[config.mk]
export PLATFORM = ihp-sg13g2
export DESIGN_NAME = adc_conversion_sequencer
export DESIGN_NICKNAME = d
export VERILOG_FILES = /design/src/rtl/adc_pkg.sv /design/src/rtl/sample_tick_gen.sv /design/src/rtl/adc_conversion_sequencer.sv
export SDC_FILE = /design/constraint.sdc
export NUM_CORES = 1
export LEC_CHECK = 0
export ABC_AREA = 1
export BUFFER_PORTS_ARGS = -buffer_cell sg13g2_buf_4
export CAP_MARGIN = 20
export CORE_MARGIN = 18
export CORE_UTILIZATION = 55
export CTS_BUF_LIST = sg13g2_buf_8
export CTS_CLUSTER_DIAMETER = 100
export CTS_CLUSTER_SIZE = 8
export DETAILED_ROUTE_END_ITERATION = 12
export GPL_ROUTABILITY_DRIVEN = 1
export PLACE_DENSITY = 0.8
export SLEW_MARGIN = 20
export SYNTH_ARGS = -nofsm -noshare
export SYNTH_HDL_FRONTEND = slang
export SYNTH_HIERARCHICAL = 1
export SYNTH_SLANG_ARGS = --single-unit
[constraint.sdc]
create_clock -name clk -period 2.4 [get_ports clk]
set_input_delay 0.12 -clock clk [delete_from_list [all_inputs] [get_ports clk]]
set_output_delay 0.12 -clock clk [all_outputs]
set_load 0.02 [all_outputs]
[src/rtl/adc_pkg.sv]
// -----------------------------------------------------------------------------
// adc_pkg
// Shared definitions for the MCP3202 acquisition path: sequencer state
// encodings, channel constants, MCP3202 command bits (also used by the SPI
// conversion engine), default sample timing, and the round-robin channel
// picker used by the sequencer.
// No ports (package).
// -----------------------------------------------------------------------------
package adc_pkg;

    // Sequencer FSM states
    typedef enum logic [2:0] {
        ST_IDLE      = 3'd0,
        ST_WAIT_TICK = 3'd1,
        ST_START     = 3'd2,
        ST_WAIT_DONE = 3'd3,
        ST_STORE     = 3'd4
    } seq_state_e;

    // Channel identifiers; the value doubles as the MCP3202 ODD bit
    localparam logic CH0 = 1'b0;
    localparam logic CH1 = 1'b1;

    // MCP3202 command bits: start bit, single-ended mode, MSB-first output
    localparam logic MCP_START = 1'b1;
    localparam logic MCP_SGL   = 1'b1;
    localparam logic MCP_MSBF  = 1'b1;

    // 50 kHz sample rate from a 125 MHz clock
    localparam int unsigned DEFAULT_SAMPLE_DIV = 2500;
    localparam int unsigned DEFAULT_TIMEOUT    = 2400;

    // Result of a channel pick: valid is low when no channel is enabled
    typedef struct packed {
        logic valid;
        logic ch;
    } ch_pick_t;

    // Round-robin pick under a channel mask. With both channels enabled the
    // channel opposite the last one served wins.
    function automatic ch_pick_t pick_channel(input logic [1:0] mask,
                                              input logic       last_ch);
        ch_pick_t p;
        p.valid = 1'b1;
        p.ch    = CH0;
        case (mask)
            2'b00:   p.valid = 1'b0;
            2'b01:   p.ch    = CH0;
            2'b10:   p.ch    = CH1;
            default: p.ch    = ~last_ch;
        endcase
        return p;
    endfunction

endpackage

[src/rtl/sample_tick_gen.sv]
// -----------------------------------------------------------------------------
// sample_tick_gen
// Enable-gated modulo-DIV counter producing a one-cycle tick when the count
// reaches DIV-1. The count is held at 0 while disabled, so the first tick
// arrives DIV cycles after enable rises. Reusable by the DAC update path.
// Ports:
//   clk       in  system clock
//   rst_n     in  synchronous active-low reset
//   enable_i  in  run the counter; low clears it
//   tick_o    out one-cycle tick at count = DIV-1
// -----------------------------------------------------------------------------
module sample_tick_gen
    import adc_pkg::*;
#(
    parameter int unsigned DIV = DEFAULT_SAMPLE_DIV
) (
    input  logic clk,
    input  logic rst_n,
    input  logic enable_i,
    output logic tick_o
);

    localparam int unsigned   CW        = (DIV > 1) ? $clog2(DIV) : 1;
    localparam logic [CW-1:0] COUNT_MAX = CW'(DIV - 1);

    logic [CW-1:0] count_q;
    logic [CW-1:0] count_d;

    // Next count: wrap at DIV-1, collapse to zero whenever disabled
    always_comb begin
        count_d = count_q;
        if (!enable_i) begin
            count_d = '0;
        end else if (count_q == COUNT_MAX) begin
            count_d = '0;
        end else begin
            count_d = count_q + 1'b1;
        end
    end

    // Count register
    always_ff @(posedge clk) begin
        if (!rst_n) begin
            count_q <= '0;
        end else begin
            count_q <= count_d;
        end
    end

    assign tick_o = enable_i && (count_q == COUNT_MAX);

endmodule

[src/rtl/adc_conversion_sequencer.sv]
// -----------------------------------------------------------------------------
// adc_conversion_sequencer
// Issues one MCP3202 conversion per sample tick, alternating channels
// round-robin under a runtime mask, captures each 12-bit result into a
// per-channel holding register and flags overruns and engine timeouts.
// All outputs are registered.
// Ports:
//   clk, rst_n        clock, synchronous active-low reset
//   i_enable          run the sequencer; low stops new starts
//   i_ch_mask[1:0]    bit0 = CH0 enabled, bit1 = CH1 enabled
//   o_cnv_start       one-cycle start pulse to the conversion engine
//   o_cnv_odd         ODD bit (channel) of the current conversion
//   i_cnv_busy        engine busy; starts wait while high
//   i_cnv_done        one-cycle done pulse, i_cnv_data valid with it
//   i_cnv_data[11:0]  conversion result
//   o_ch0_data, o_ch1_data  last result per channel
//   o_data_valid, o_data_ch one-cycle new-result pulse and its channel
//   o_overrun         tick arrived while a conversion was in progress
//   o_timeout         engine did not answer within TIMEOUT cycles
// -----------------------------------------------------------------------------
module adc_conversion_sequencer
    import adc_pkg::*;
#(
    parameter int unsigned SAMPLE_DIV = DEFAULT_SAMPLE_DIV,
    parameter int unsigned TIMEOUT    = DEFAULT_TIMEOUT
) (
    input  logic        clk,
    input  logic        rst_n,
    input  logic        i_enable,
    input  logic [1:0]  i_ch_mask,
    output logic        o_cnv_start,
    output logic        o_cnv_odd,
    input  logic        i_cnv_busy,
    input  logic        i_cnv_done,
    input  logic [11:0] i_cnv_data,
    output logic [11:0] o_ch0_data,
    output logic [11:0] o_ch1_data,
    output logic        o_data_valid,
    output logic        o_data_ch,
    output logic        o_overrun,
    output logic        o_timeout
);

    localparam int unsigned   TW         = $clog2(TIMEOUT + 1);
    // Timeout decision is made one cycle early so the registered pulse lands
    // on the cycle where the count reaches TIMEOUT.
    localparam logic [TW-1:0] TIMER_LAST = TW'(TIMEOUT - 1);

    seq_state_e    state_q, state_d;
    logic          sel_ch_q, sel_ch_d;
    logic          last_ch_q, last_ch_d;
    logic [TW-1:0] timer_q, timer_d;
    logic [11:0]   ch0_q, ch0_d;
    logic [11:0]   ch1_q, ch1_d;
    logic          data_ch_q, data_ch_d;
    logic          start_q, start_d;
    logic          valid_q, valid_d;
    logic          overrun_q, overrun_d;
    logic          timeout_q, timeout_d;
    logic          tick;
    ch_pick_t      pick;

    sample_tick_gen #(
        .DIV(SAMPLE_DIV)
    ) u_tick (
        .clk     (clk),
        .rst_n   (rst_n),
        .enable_i(i_enable),
        .tick_o  (tick)
    );

    // Next-state and registered-output decisions. Results and the STORE-cycle
    // pulses are computed on the done cycle so they appear one cycle after
    // done. last_ch advances on timeout too, so a hung channel cannot starve
    // the other one.
    always_comb begin
        state_d   = state_q;
        sel_ch_d  = sel_ch_q;
        last_ch_d = last_ch_q;
        timer_d   = '0;
        ch0_d     = ch0_q;
        ch1_d     = ch1_q;
        data_ch_d = data_ch_q;
        start_d   = 1'b0;
        valid_d   = 1'b0;
        overrun_d = 1'b0;
        timeout_d = 1'b0;
        pick      = pick_channel(i_ch_mask, last_ch_q);

        unique case (state_q)
            ST_IDLE: begin
                if (i_enable) begin
                    state_d = ST_WAIT_TICK;
                end
            end
            ST_WAIT_TICK: begin
                if (!i_enable) begin
                    state_d = ST_IDLE;
                end else if (tick && pick.valid) begin
                    sel_ch_d = pick.ch;
                    state_d  = ST_START;
                end
            end
            ST_START: begin
                overrun_d = tick;
                if (!i_enable) begin
                    state_d = ST_IDLE;
                end else if (!i_cnv_busy) begin
                    start_d = 1'b1;
                    state_d = ST_WAIT_DONE;
                end
            end
            ST_WAIT_DONE: begin
                overrun_d = tick;
                if (i_cnv_done) begin
                    if (sel_ch_q == CH0) begin
                        ch0_d = i_cnv_data;
                    end else begin
                        ch1_d = i_cnv_data;
                    end
                    valid_d   = 1'b1;
                    data_ch_d = sel_ch_q;
                    last_ch_d = sel_ch_q;
                    state_d   = ST_STORE;
                end else if (timer_q == TIMER_LAST) begin
                    timeout_d = 1'b1;
                    last_ch_d = sel_ch_q;
                    state_d   = i_enable ? ST_WAIT_TICK : ST_IDLE;
                end else begin
                    timer_d = timer_q + 1'b1;
                end
            end
            ST_STORE: begin
                overrun_d = tick;
                state_d   = i_enable ? ST_WAIT_TICK : ST_IDLE;
            end
            default: begin
                state_d = ST_IDLE;
            end
        endcase
    end

    // State and output registers; last_ch resets to CH1 so CH0 is served first
    always_ff @(posedge clk) begin
        if (!rst_n) begin
            state_q   <= ST_IDLE;
            sel_ch_q  <= CH0;
            last_ch_q <= CH1;
            timer_q   <= '0;
            ch0_q     <= '0;
            ch1_q     <= '0;
            data_ch_q <= 1'b0;
            start_q   <= 1'b0;
            valid_q   <= 1'b0;
            overrun_q <= 1'b0;
            timeout_q <= 1'b0;
        end else begin
            state_q   <= state_d;
            sel_ch_q  <= sel_ch_d;
            last_ch_q <= last_ch_d;
            timer_q   <= timer_d;
            ch0_q     <= ch0_d;
            ch1_q     <= ch1_d;
            data_ch_q <= data_ch_d;
            start_q   <= start_d;
            valid_q   <= valid_d;
            overrun_q <= overrun_d;
            timeout_q <= timeout_d;
        end
    end

    assign o_cnv_start  = start_q;
    assign o_cnv_odd    = sel_ch_q;
    assign o_ch0_data   = ch0_q;
    assign o_ch1_data   = ch1_q;
    assign o_data_valid = valid_q;
    assign o_data_ch    = data_ch_q;
    assign o_overrun    = overrun_q;
    assign o_timeout    = timeout_q;

endmodule

==> flow_metrics.env, run 1 <==
export IMPL_dr_first_iter_drc_count=122
export IMPL_synth_seq_cells=58
export IMPL_ant_nets=0
export IMPL_internal_power_mw=1.91
export IMPL_area_delta_synth_final_pct=32.6
export IMPL_status="finished with violations"
export IMPL_coreArea_mm2=0.00845
export IMPL_yosys_warnings=4
export IMPL_period_needed_ps=1370
export IMPL_synth_top_cell_by_area="dfrbpq_1"
export IMPL_finalHoldViolCount=0
export IMPL_detail_route_first_pass_iterations=4
export IMPL_yosysSeqAreaShare_pct=59.2
export IMPL_critPathMaxFanout=8
export IMPL_fmax_mhz=729
export IMPL_path_clk_slew_ps=30
export IMPL_fin_area_mm2=0.00636
export IMPL_cp_end_kind="register"
export IMPL_syn_avg_cell_area_um2=16.0
export IMPL_drc=0
export IMPL_power_frac_seq_pct=59.6
export IMPL_avgRoutedWirePerCell_um=19.6
export IMPL_layout_commonest_cell="inv_1"
export IMPL_cts_max_level=4
export IMPL_fp_dieH_um=129
export IMPL_wl_metal4_um=116
export IMPL_finalSetupViolCount=0
export IMPL_ys_types=25
export IMPL_clk_path_buf_depth=2
export IMPL_irDropWorstVdd_v=0.00480
export IMPL_cp_start_kind="register"
export IMPL_ys_flop_type="dfrbpq_1"
export IMPL_switching_share_pct=15.6
export IMPL_placed_cell_area_mm2=0.00593
export IMPL_cts_root_buf="buf_8"
export IMPL_drive_gt1_share_pct=18.4
export IMPL_slew_headroom_pct=87.1
export IMPL_cts_sinks=58
export IMPL_cp_startpoint="state_q[1]"
export IMPL_dpl_worst_slack_ps=1060
export IMPL_ctsHoldBuffers=0
export IMPL_numCtsBuffers=17
export IMPL_metal3_wirelength_um=3490
export IMPL_num_vias=2220
export IMPL_hp_class="primary input to register"
export IMPL_first_global_vias=2294
export IMPL_port_buffers=48
export IMPL_post_route_period_util_pct=57.1
export IMPL_rrSetupSlack_ps=1030
export IMPL_wl_um=8410
export IMPL_dp_final_hpwl_um=6710
export IMPL_drv_fanout=1
export IMPL_vias_per_cell=5.16
export IMPL_worst_slack_ps=1030
export IMPL_finalMaxSlewViolations=0
export IMPL_grt_antenna_before_repair=0
export IMPL_combPwrFrac_pct=5.4
export IMPL_critPathArrivalTime_ps=1470
export IMPL_dp_cells=407
export IMPL_overflow=0
export IMPL_p_sw_uw=355
export IMPL_rsz0062_at_grt="no"
export IMPL_synth_top_area_share_pct=59.2
export IMPL_io_pins=49
export IMPL_antenna_cells=0
export IMPL_start_util_pct=56.8
export IMPL_metal2_length_um=4800
export IMPL_pwr_share_clk_pct=35.0
export IMPL_cpMaxStageDelayCell="buf_1"
export IMPL_fin_setup_tns_ps=0
export IMPL_die_w_um=129
export IMPL_fin_skew_ps=3.27
export IMPL_nWellTaps=0
export IMPL_fin_cells=430
export IMPL_cts_setup_buffers=0
export IMPL_worst_pin_slew_ps=322
export IMPL_crit_required_ps=2500
export IMPL_path_cells="nor2b_2, nand2_1, nor2_2, inv_1, nor2_2, buf_1, buf_1, o21ai_1, a21oi_1"
export IMPL_tritoncts="built"
export IMPL_hold_start="i_cnv_busy"
export IMPL_place_congestion=0.558
export IMPL_die_area_mm2=0.0167
export IMPL_power_leakage_nw=168
export IMPL_drv_cap=0
export IMPL_grt_pass1_wl_um=13500
export IMPL_grt_max_degree=17
export IMPL_rows=24
export IMPL_synthTopCellsByArea="dfrbpq_1, inv_1, nor2_1"
export IMPL_syn_area_mm2=0.00480
export IMPL_timing_rr_start="state_q[1]"
export IMPL_slowest_delay_ps=200
export IMPL_postCtsResizedCells=0
export IMPL_violations="fanout limit"
export IMPL_worst_setup_path_type="register to register"
export IMPL_insertion_delay_ps=220
export IMPL_grt_total_usage_pct=7.54
export IMPL_p_per_area_mw_per_mm2=356
export IMPL_syn_inst=299
export IMPL_p_total_mw=2.27
export IMPL_layout_common_cells="inv_1, dfrbpq_1, tiehi"
export IMPL_nets=445
[critical path: cells and delay by family, from the launching register on]
family | cells | cell delay, ps
AND/OR/NAND/NOR | 4 | 430
flip-flops | 1 | 190
buffers and inverters | 3 | 460
AO/OA/AOI/OAI | 2 | 150
[metrics by stage]
step	hold WS, ps	utilization (%)
floorplan	179	-
global placement	258	70.2
detailed placement	262	70.2
CTS	28.5	75.3
global route	27.3	75.3
finish	37.2	75.3
[final timing paths]
path | cells past startpoint | end
hold reg to reg | 1 | timer_q[0]
setup / recovery | 9 | o_ch0_data[7]
setup reg to reg | 9 | o_ch0_data[7]
hold / removal | 2 | o_cnv_start
[flip-flops by register name, summed over array words and instances (netlist names)]
register,cells
last_ch_q,1
o_ch0_data,12
o_ch1_data,12
o_cnv_odd,1
o_cnv_start,1
o_data_ch,1
o_data_valid,1
o_overrun,1
o_timeout,1
state_q,3
timer_q,12
u_tick/count_q,12
[power by group through the flow]
| stage | Sequential (mW) | Clock, mW | Combinational, mW |
|---|---|---|---|
| 3_5_place_dp | 1.36 | 0 | 0.118 |
| 2_1_floorplan | 1.37 | 0 | 0.0629 |
| 3_3_place_gp | 1.36 | 0 | 0.115 |
| 6_report | 1.35 | 0.793 | 0.121 |
| 5_1_grt | 1.35 | 0.849 | 0.135 |
| 4_1_cts | 1.35 | 0.809 | 0.119 |
[cell type report]
class,count,area [um2]
tie,58,421
clock buffer,17,401
multi-input combinational,176,1570
timing repair buffer,59,777
fill,394,2090
clock inverter,6,32.7
sequential,58,2840
inverter,56,314
[cells by family (layout without fill, tap and decap cells)]
family	Yosys count	count (layout)	synth area share, %
buf+inv	63	138	7.64
compound gates	57	57	10.8
flops	58	58	59.2
simple gates	119	119	22.0
other cells	2	58	0.303
[Yosys cell counts (4+ instances only)]
master    number
a21oi_1       27
buf_1          6
dfrbpq_1      58
inv_1         53
nand2_1       17
nand3_1        7
nand4_1        8
nor2_1        39
nor2b_1        4
nor3_1        23
nor3_2         4
nor4_1         5
o21ai_1       30
[routing by layer]
| metal | part of all wire [%] | global-route usage, % |
|---|---|---|
| Metal2 | 57 | 19.4 |
| Metal3 | 42 | 11.6 |
| Metal4 | 1.4 | 0.0861 |
| Metal5 | 0 | 0 |
Note: power is estimated with default switching activity, not from simulation.
==> inputs of run 2 (changes only) <==
- clock period: 2.4 -> 1.35 ns (I/O delays scaled with it)
==> run 2 against run 1 <==
- the run still ends with fanout limit unresolved
- maximum frequency up 12%
- clock power up 79%
- clock skew about the same
- sequential power up 78%
- non-clock buffer count up 13
- cell count up 3.0%
- total power up 79%
- critical path type unchanged
- critical endpoint is now u_tick/count_q[11]
- largest power group unchanged
==> flow_metrics.env, run 2 (synthesis gave the netlist of run 1 again) <==
export IMPL_status="finished with violations"
export IMPL_violations="fanout limit"
export IMPL_die_w_um=129
export IMPL_first_global_vias=2277
export IMPL_critPathMaxFanout=5
export IMPL_clk_path_buf_depth=2
export IMPL_tritoncts="built"
export IMPL_fin_setup_tns_ps=0
export IMPL_layout_common_cells="inv_1, dfrbpq_1, tiehi"
export IMPL_hold_start="i_cnv_data[0]"
export IMPL_grt_max_degree=17
export IMPL_layout_commonest_cell="inv_1"
export IMPL_cts_sinks=58
export IMPL_period_needed_ps=1220
export IMPL_power_frac_seq_pct=59.3
export IMPL_grt_antenna_before_repair=0
export IMPL_area_delta_synth_final_pct=35.9
export IMPL_wl_um=8610
export IMPL_nets=458
export IMPL_place_congestion=0.541
export IMPL_overflow=0
export IMPL_min_to="o_ch0_data[0]"
export IMPL_pwr_share_clk_pct=35.1
export IMPL_drive_gt1_share_pct=19.9
export IMPL_internal_power_mw=3.41
export IMPL_cp_start_kind="register"
export IMPL_rrSetupSlack_ps=130
export IMPL_rsz0062_at_grt="yes"
export IMPL_worst_pin_slew_ps=234
export IMPL_irDropWorstVdd_v=0.00737
export IMPL_port_buffers=48
export IMPL_finalSetupViolCount=0
export IMPL_timing_rr_start="u_tick/count_q[0]"
export IMPL_combPwrFrac_pct=5.5
export IMPL_detail_route_first_pass_iterations=4
export IMPL_drc=0
export IMPL_p_per_area_mw_per_mm2=621
export IMPL_placed_cell_area_mm2=0.00596
export IMPL_dp_cells=411
export IMPL_slew_headroom_pct=90.6
export IMPL_fin_cells=443
export IMPL_switching_share_pct=15.9
export IMPL_rows=24
export IMPL_multi_input_area_mm2=0.00160
export IMPL_p_sw_uw=644
export IMPL_seqCellArea_mm2=0.00284
export IMPL_io_pins=49
export IMPL_numCtsBuffers=17
export IMPL_nWellTaps=0
export IMPL_drv_fanout=1
export IMPL_hp_class="primary input to register"
export IMPL_drv_cap=0
export IMPL_rr_endpoint="u_tick/count_q[11]"
export IMPL_fin_skew_ps=3.66
export IMPL_num_vias=2273
export IMPL_crit_required_ps=1450
export IMPL_ant_nets=0
export IMPL_worst_setup_path_type="register to register"
export IMPL_holdWs_ps=11.8
export IMPL_coreArea_mm2=0.00845
export IMPL_fin_area_mm2=0.00652
export IMPL_fillerInstances=373
export IMPL_path_clk_slew_ps=30
export IMPL_finalHoldViolCount=0
export IMPL_cts_root_buf="buf_8"
export IMPL_grt_total_usage_pct=7.64
export IMPL_dr_first_iter_drc_count=145
export IMPL_antenna_cells=0
export IMPL_insertion_delay_ps=220
export IMPL_start_util_pct=56.8
export IMPL_avgRoutedWirePerCell_um=19.4
export IMPL_power_leakage_nw=162
export IMPL_vias_per_cell=5.13
export IMPL_finalMaxSlewViolations=0
export IMPL_fmax_mhz=818
export IMPL_reg2regPathDepth=8
export IMPL_hold_path_depth=3
export IMPL_fp_dieH_um=129
export IMPL_die_area_mm2=0.0167
export IMPL_cts_max_level=4
export IMPL_dp_final_hpwl_um=6580
export IMPL_critPathArrivalTime_ps=1330
export IMPL_cp_end_kind="register"
export IMPL_grt_pass1_wl_um=13700
export IMPL_post_route_period_util_pct=90.5
## run 2: changes by cell type in the layout (fill, tap and decap cells not counted)
cell	delta
nor3_1	-1
buf_2	+6
nor3_2	+1
dlygate4sd3_1	+3
nor4_1	-1
buf_1	+4
a21oi_2	+1
a21oi_1	-1
nor4_2	+1
## run 2: how the worst max path moves through the flow
stage	endpoint	slack, ps	startpoint	depth (start not counted)
detailed placement	state_q[1]	30	u_tick/count_q[0]	9
global placement	state_q[1]	160	u_tick/count_q[0]	9
global route	state_q[1]	10	u_tick/count_q[0]	9
floorplan	state_q[1]	230	u_tick/count_q[0]	9
finish	u_tick/count_q[11]	130	u_tick/count_q[0]	8
CTS	state_q[1]	20	u_tick/count_q[0]	9
## run 2: area by class of cell
class,instances,share of cell area [%]
clock buffer,17,6.15
clock inverter,6,0.501
inverter,56,4.82
multi-input combinational,176,24.5
sequential,58,43.6
tie,58,6.46
timing repair buffer,72,13.9
## run 2: per-stage QoR
stage / setup WS, ps / utilization (%) / total power, mW
floorplan: 226 / - / 2.54
global route: 9.60 / 77.1 / 4.18
finish: 128 / 77.1 / 4.05
detailed placement: 31.8 / 70.6 / 2.63
CTS: 19.8 / 75.9 / 4.06
global placement: 156 / 70.6 / 2.63
## run 2: per-layer routing
metal / wire length [um] / share of wire, % / track usage, % / vias to the layer above
Metal1: - / - / - / 1245
Metal2: 5000 / 58 / 21.4 / 983
Metal3: 3400 / 39 / 10.5 / 45
Metal4: 216 / 2.5 / 0.0861 / 0
Metal5: 0 / 0 / 0 / -
## run 2: worst max-delay path, stage by stage, from the launching register on
cell      delay (ps)
dfrbpq_1         200
nand2_2           90
nor3_2           150
nand4_1          130
buf_2            110
nor3_2           130
nand3_1          150
nand2b_2          50
nor2b_2          100
## run 2: timing repair
action | in CTS | in global routing
resized for setup | 0 | 5
endpoints found under the hold margin | 1 | 2
setup buffers | 0 | 6
hold buffers | 1 | 2
setup endpoints to repair | 0 | 11
## run 2: power groups by stage
stage / logic [mW] / clock network, mW / registers (mW)
floorplan: 0.112 / 0 / 2.43
global placement: 0.205 / 0 / 2.42
detailed placement: 0.210 / 0 / 2.42
CTS: 0.213 / 1.45 / 2.40
global route: 0.250 / 1.52 / 2.41
finish: 0.225 / 1.42 / 2.40
==> inputs of run 3 (changes only) <==
- BUFFER_PORTS_ARGS: -buffer_cell sg13g2_buf_4 -> -buffer_cell sg13g2_buf_2
==> run 3 against run 2 <==
- the run still ends with fanout limit unresolved
- combinational power fell by 11%
- register-to-register slack got worse by 30 ps
- clock power barely moved
- critical path depth rose by 1
- sequential power barely moved
- flip-flop and latch count did not move
- first-iteration DRC count fell by 47%
- wire length fell by 5.3%
- worst setup slack got worse by 29 ps
- critical path type unchanged
- critical endpoint is now state_q[1]
- largest cell class unchanged
==> flow_metrics.env, run 3 (synthesis gave the netlist of run 1 again) <==
export IMPL_status="finished with violations"
export IMPL_violations="fanout limit"
export IMPL_finalSetupViolCount=0
export IMPL_grt_max_degree=17
export IMPL_cts_max_level=4
export IMPL_finalMaxSlewViolations=0
export IMPL_vias_per_cell=5.00
export IMPL_avgRoutedWirePerCell_um=18.6
export IMPL_path_cells="nand2_2, inv_1, nand3_1, nor4_2, o21ai_1, a21oi_1, nand3b_1, nor3_2, nor2_1"
export IMPL_slowest_delay_ps=200
export IMPL_cpLargestDelayFamily="simple AND/OR/NAND/NOR gates"
export IMPL_p_per_area_mw_per_mm2=647
export IMPL_cpMaxStageDelayCell="dfrbpq_1"
export IMPL_finalHoldViolCount=0
export IMPL_die_w_um=129
export IMPL_insertion_delay_ps=220
export IMPL_fin_skew_ps=3.42
export IMPL_worst_setup_path_type="register to register"
export IMPL_rows=24
export IMPL_ant_nets=0
export IMPL_timing_rr_start="u_tick/count_q[0]"
export IMPL_irDropWorstVdd_v=0.0148
export IMPL_critPathMaxFanout=4
export IMPL_tritoncts="built"
export IMPL_switching_share_pct=15.7
export IMPL_hp_class="primary input to register"
export IMPL_internal_power_mw=3.38
export IMPL_num_vias=2191
export IMPL_io_pins=49
export IMPL_worst_path_buf_inv=1
export IMPL_slew_headroom_pct=92.2
export IMPL_path_clk_slew_ps=30
export IMPL_worst_pin_slew_ps=195
export IMPL_p_total_mw=4.01
export IMPL_power_frac_seq_pct=59.9
export IMPL_place_congestion=0.536
export IMPL_cts_sinks=58
export IMPL_fp_dieH_um=129
export IMPL_drc=0
export IMPL_area_delta_synth_final_pct=29.2
export IMPL_placed_cell_area_mm2=0.00570
export IMPL_critPathArrivalTime_ps=1350
export IMPL_dp_final_hpwl_um=6470
export IMPL_drv_cap=0
export IMPL_fmax_mhz=799
export IMPL_layout_commonest_cell="inv_1"
export IMPL_power_leakage_nw=174
export IMPL_crit_required_ps=1450
export IMPL_cp_startpoint="u_tick/count_q[0]"
export IMPL_cts_root_buf="buf_8"
export IMPL_rsz0062_at_grt="yes"
export IMPL_grt_total_usage_pct=7.23
export IMPL_hold_start="i_cnv_data[0]"
export IMPL_fin_area_mm2=0.00620
export IMPL_wl_um=8150
export IMPL_grt_antenna_before_repair=0
export IMPL_combPwrFrac_pct=5.0
export IMPL_first_global_vias=2286
export IMPL_pwr_share_clk_pct=35.1
export IMPL_grt_pass1_wl_um=13000
export IMPL_p_sw_uw=630
export IMPL_die_area_mm2=0.0167
export IMPL_coreArea_mm2=0.00845
export IMPL_start_util_pct=56.8
export IMPL_cp_end_kind="register"
export IMPL_drv_fanout=1
export IMPL_post_route_period_util_pct=92.7
export IMPL_dr_first_iter_drc_count=77
export IMPL_port_buffers=48
export IMPL_nets=453
export IMPL_numCtsBuffers=17
export IMPL_overflow=0
export IMPL_drive_gt1_share_pct=18.7
export IMPL_detail_route_first_pass_iterations=4
export IMPL_period_needed_ps=1250
export IMPL_cp_start_kind="register"
export IMPL_clk_path_buf_depth=2
export IMPL_nWellTaps=0
export IMPL_antenna_cells=0
export IMPL_layout_common_cells="inv_1, dfrbpq_1, tiehi"
[run 3: changes by cell type in the layout (fill, tap and decap cells not counted), sizes merged]
cell	delta
buf	-3
dlygate4sd3	-2
[run 3: worst min-delay path: cells and delay by family]
kind                   cells  cell delay, ps
AOI/OAI and AO/OA          1              50
buffers and inverters      2              90
[run 3: final cells by class]
class	instances	area, um2
fillers	388	2250
flip-flops and latches	58	2840
clock buffers	17	401
tie cells	58	421
multi-input cells	176	1600
repair buffers	67	582
inverters	56	314
clock inverters	6	32.7
[run 3: final timing paths]
kind / to / slack [ps] / cells past startpoint
max: state_q[1] / 100 / 9
min reg2reg: o_ch1_data[5] / 280 / 2
max reg2reg: state_q[1] / 100 / 9
min: o_ch0_data[0] / 20 / 3
[run 3: repair_timing]
action,CTS,global route
endpoints found under the setup margin,0,4
hold buffers,1,0
gates resized for setup,0,3
setup buffers,0,2
hold endpoints to repair,1,0
[run 3: per-stage QoR]
stage,utilization [%],setup WS (ps),std cells,TNS (ps),hold WS (ps)
final,73.3,98.7,438,0,18.2
after global routing,73.3,-29.3,438,-29.3,8.47
after CTS,72.8,20.0,436,0,7.36
after detailed placement,67.5,32.5,412,0,200
after global placement,67.5,170,412,0,195
after floorplan,-,226,355,0,126
[run 3: metal layers]
| layer | routed length (um) | GRT usage, % | part of all wire [%] | vias to the layer above |
|---|---|---|---|---|
| Metal4 | 86 | 0 | 1.1 | 0 |
| Metal3 | 3350 | 11.2 | 41 | 22 |
| Metal2 | 4720 | 18.6 | 58 | 931 |
| Metal1 | - | - | - | 1238 |
| Metal5 | 0 | 0 | 0 | - |
[run 3: power groups by stage]
| stage | Combinational (mW) | Sequential [mW] | Clock [mW] |
|---|---|---|---|
| 3_3_place_gp | 0.185 | 2.42 | 0 |
| 2_1_floorplan | 0.112 | 2.43 | 0 |
| 6_report | 0.200 | 2.40 | 1.41 |
| 4_1_cts | 0.193 | 2.40 | 1.43 |
| 3_5_place_dp | 0.190 | 2.42 | 0 |
| 5_1_grt | 0.224 | 2.40 | 1.50 |
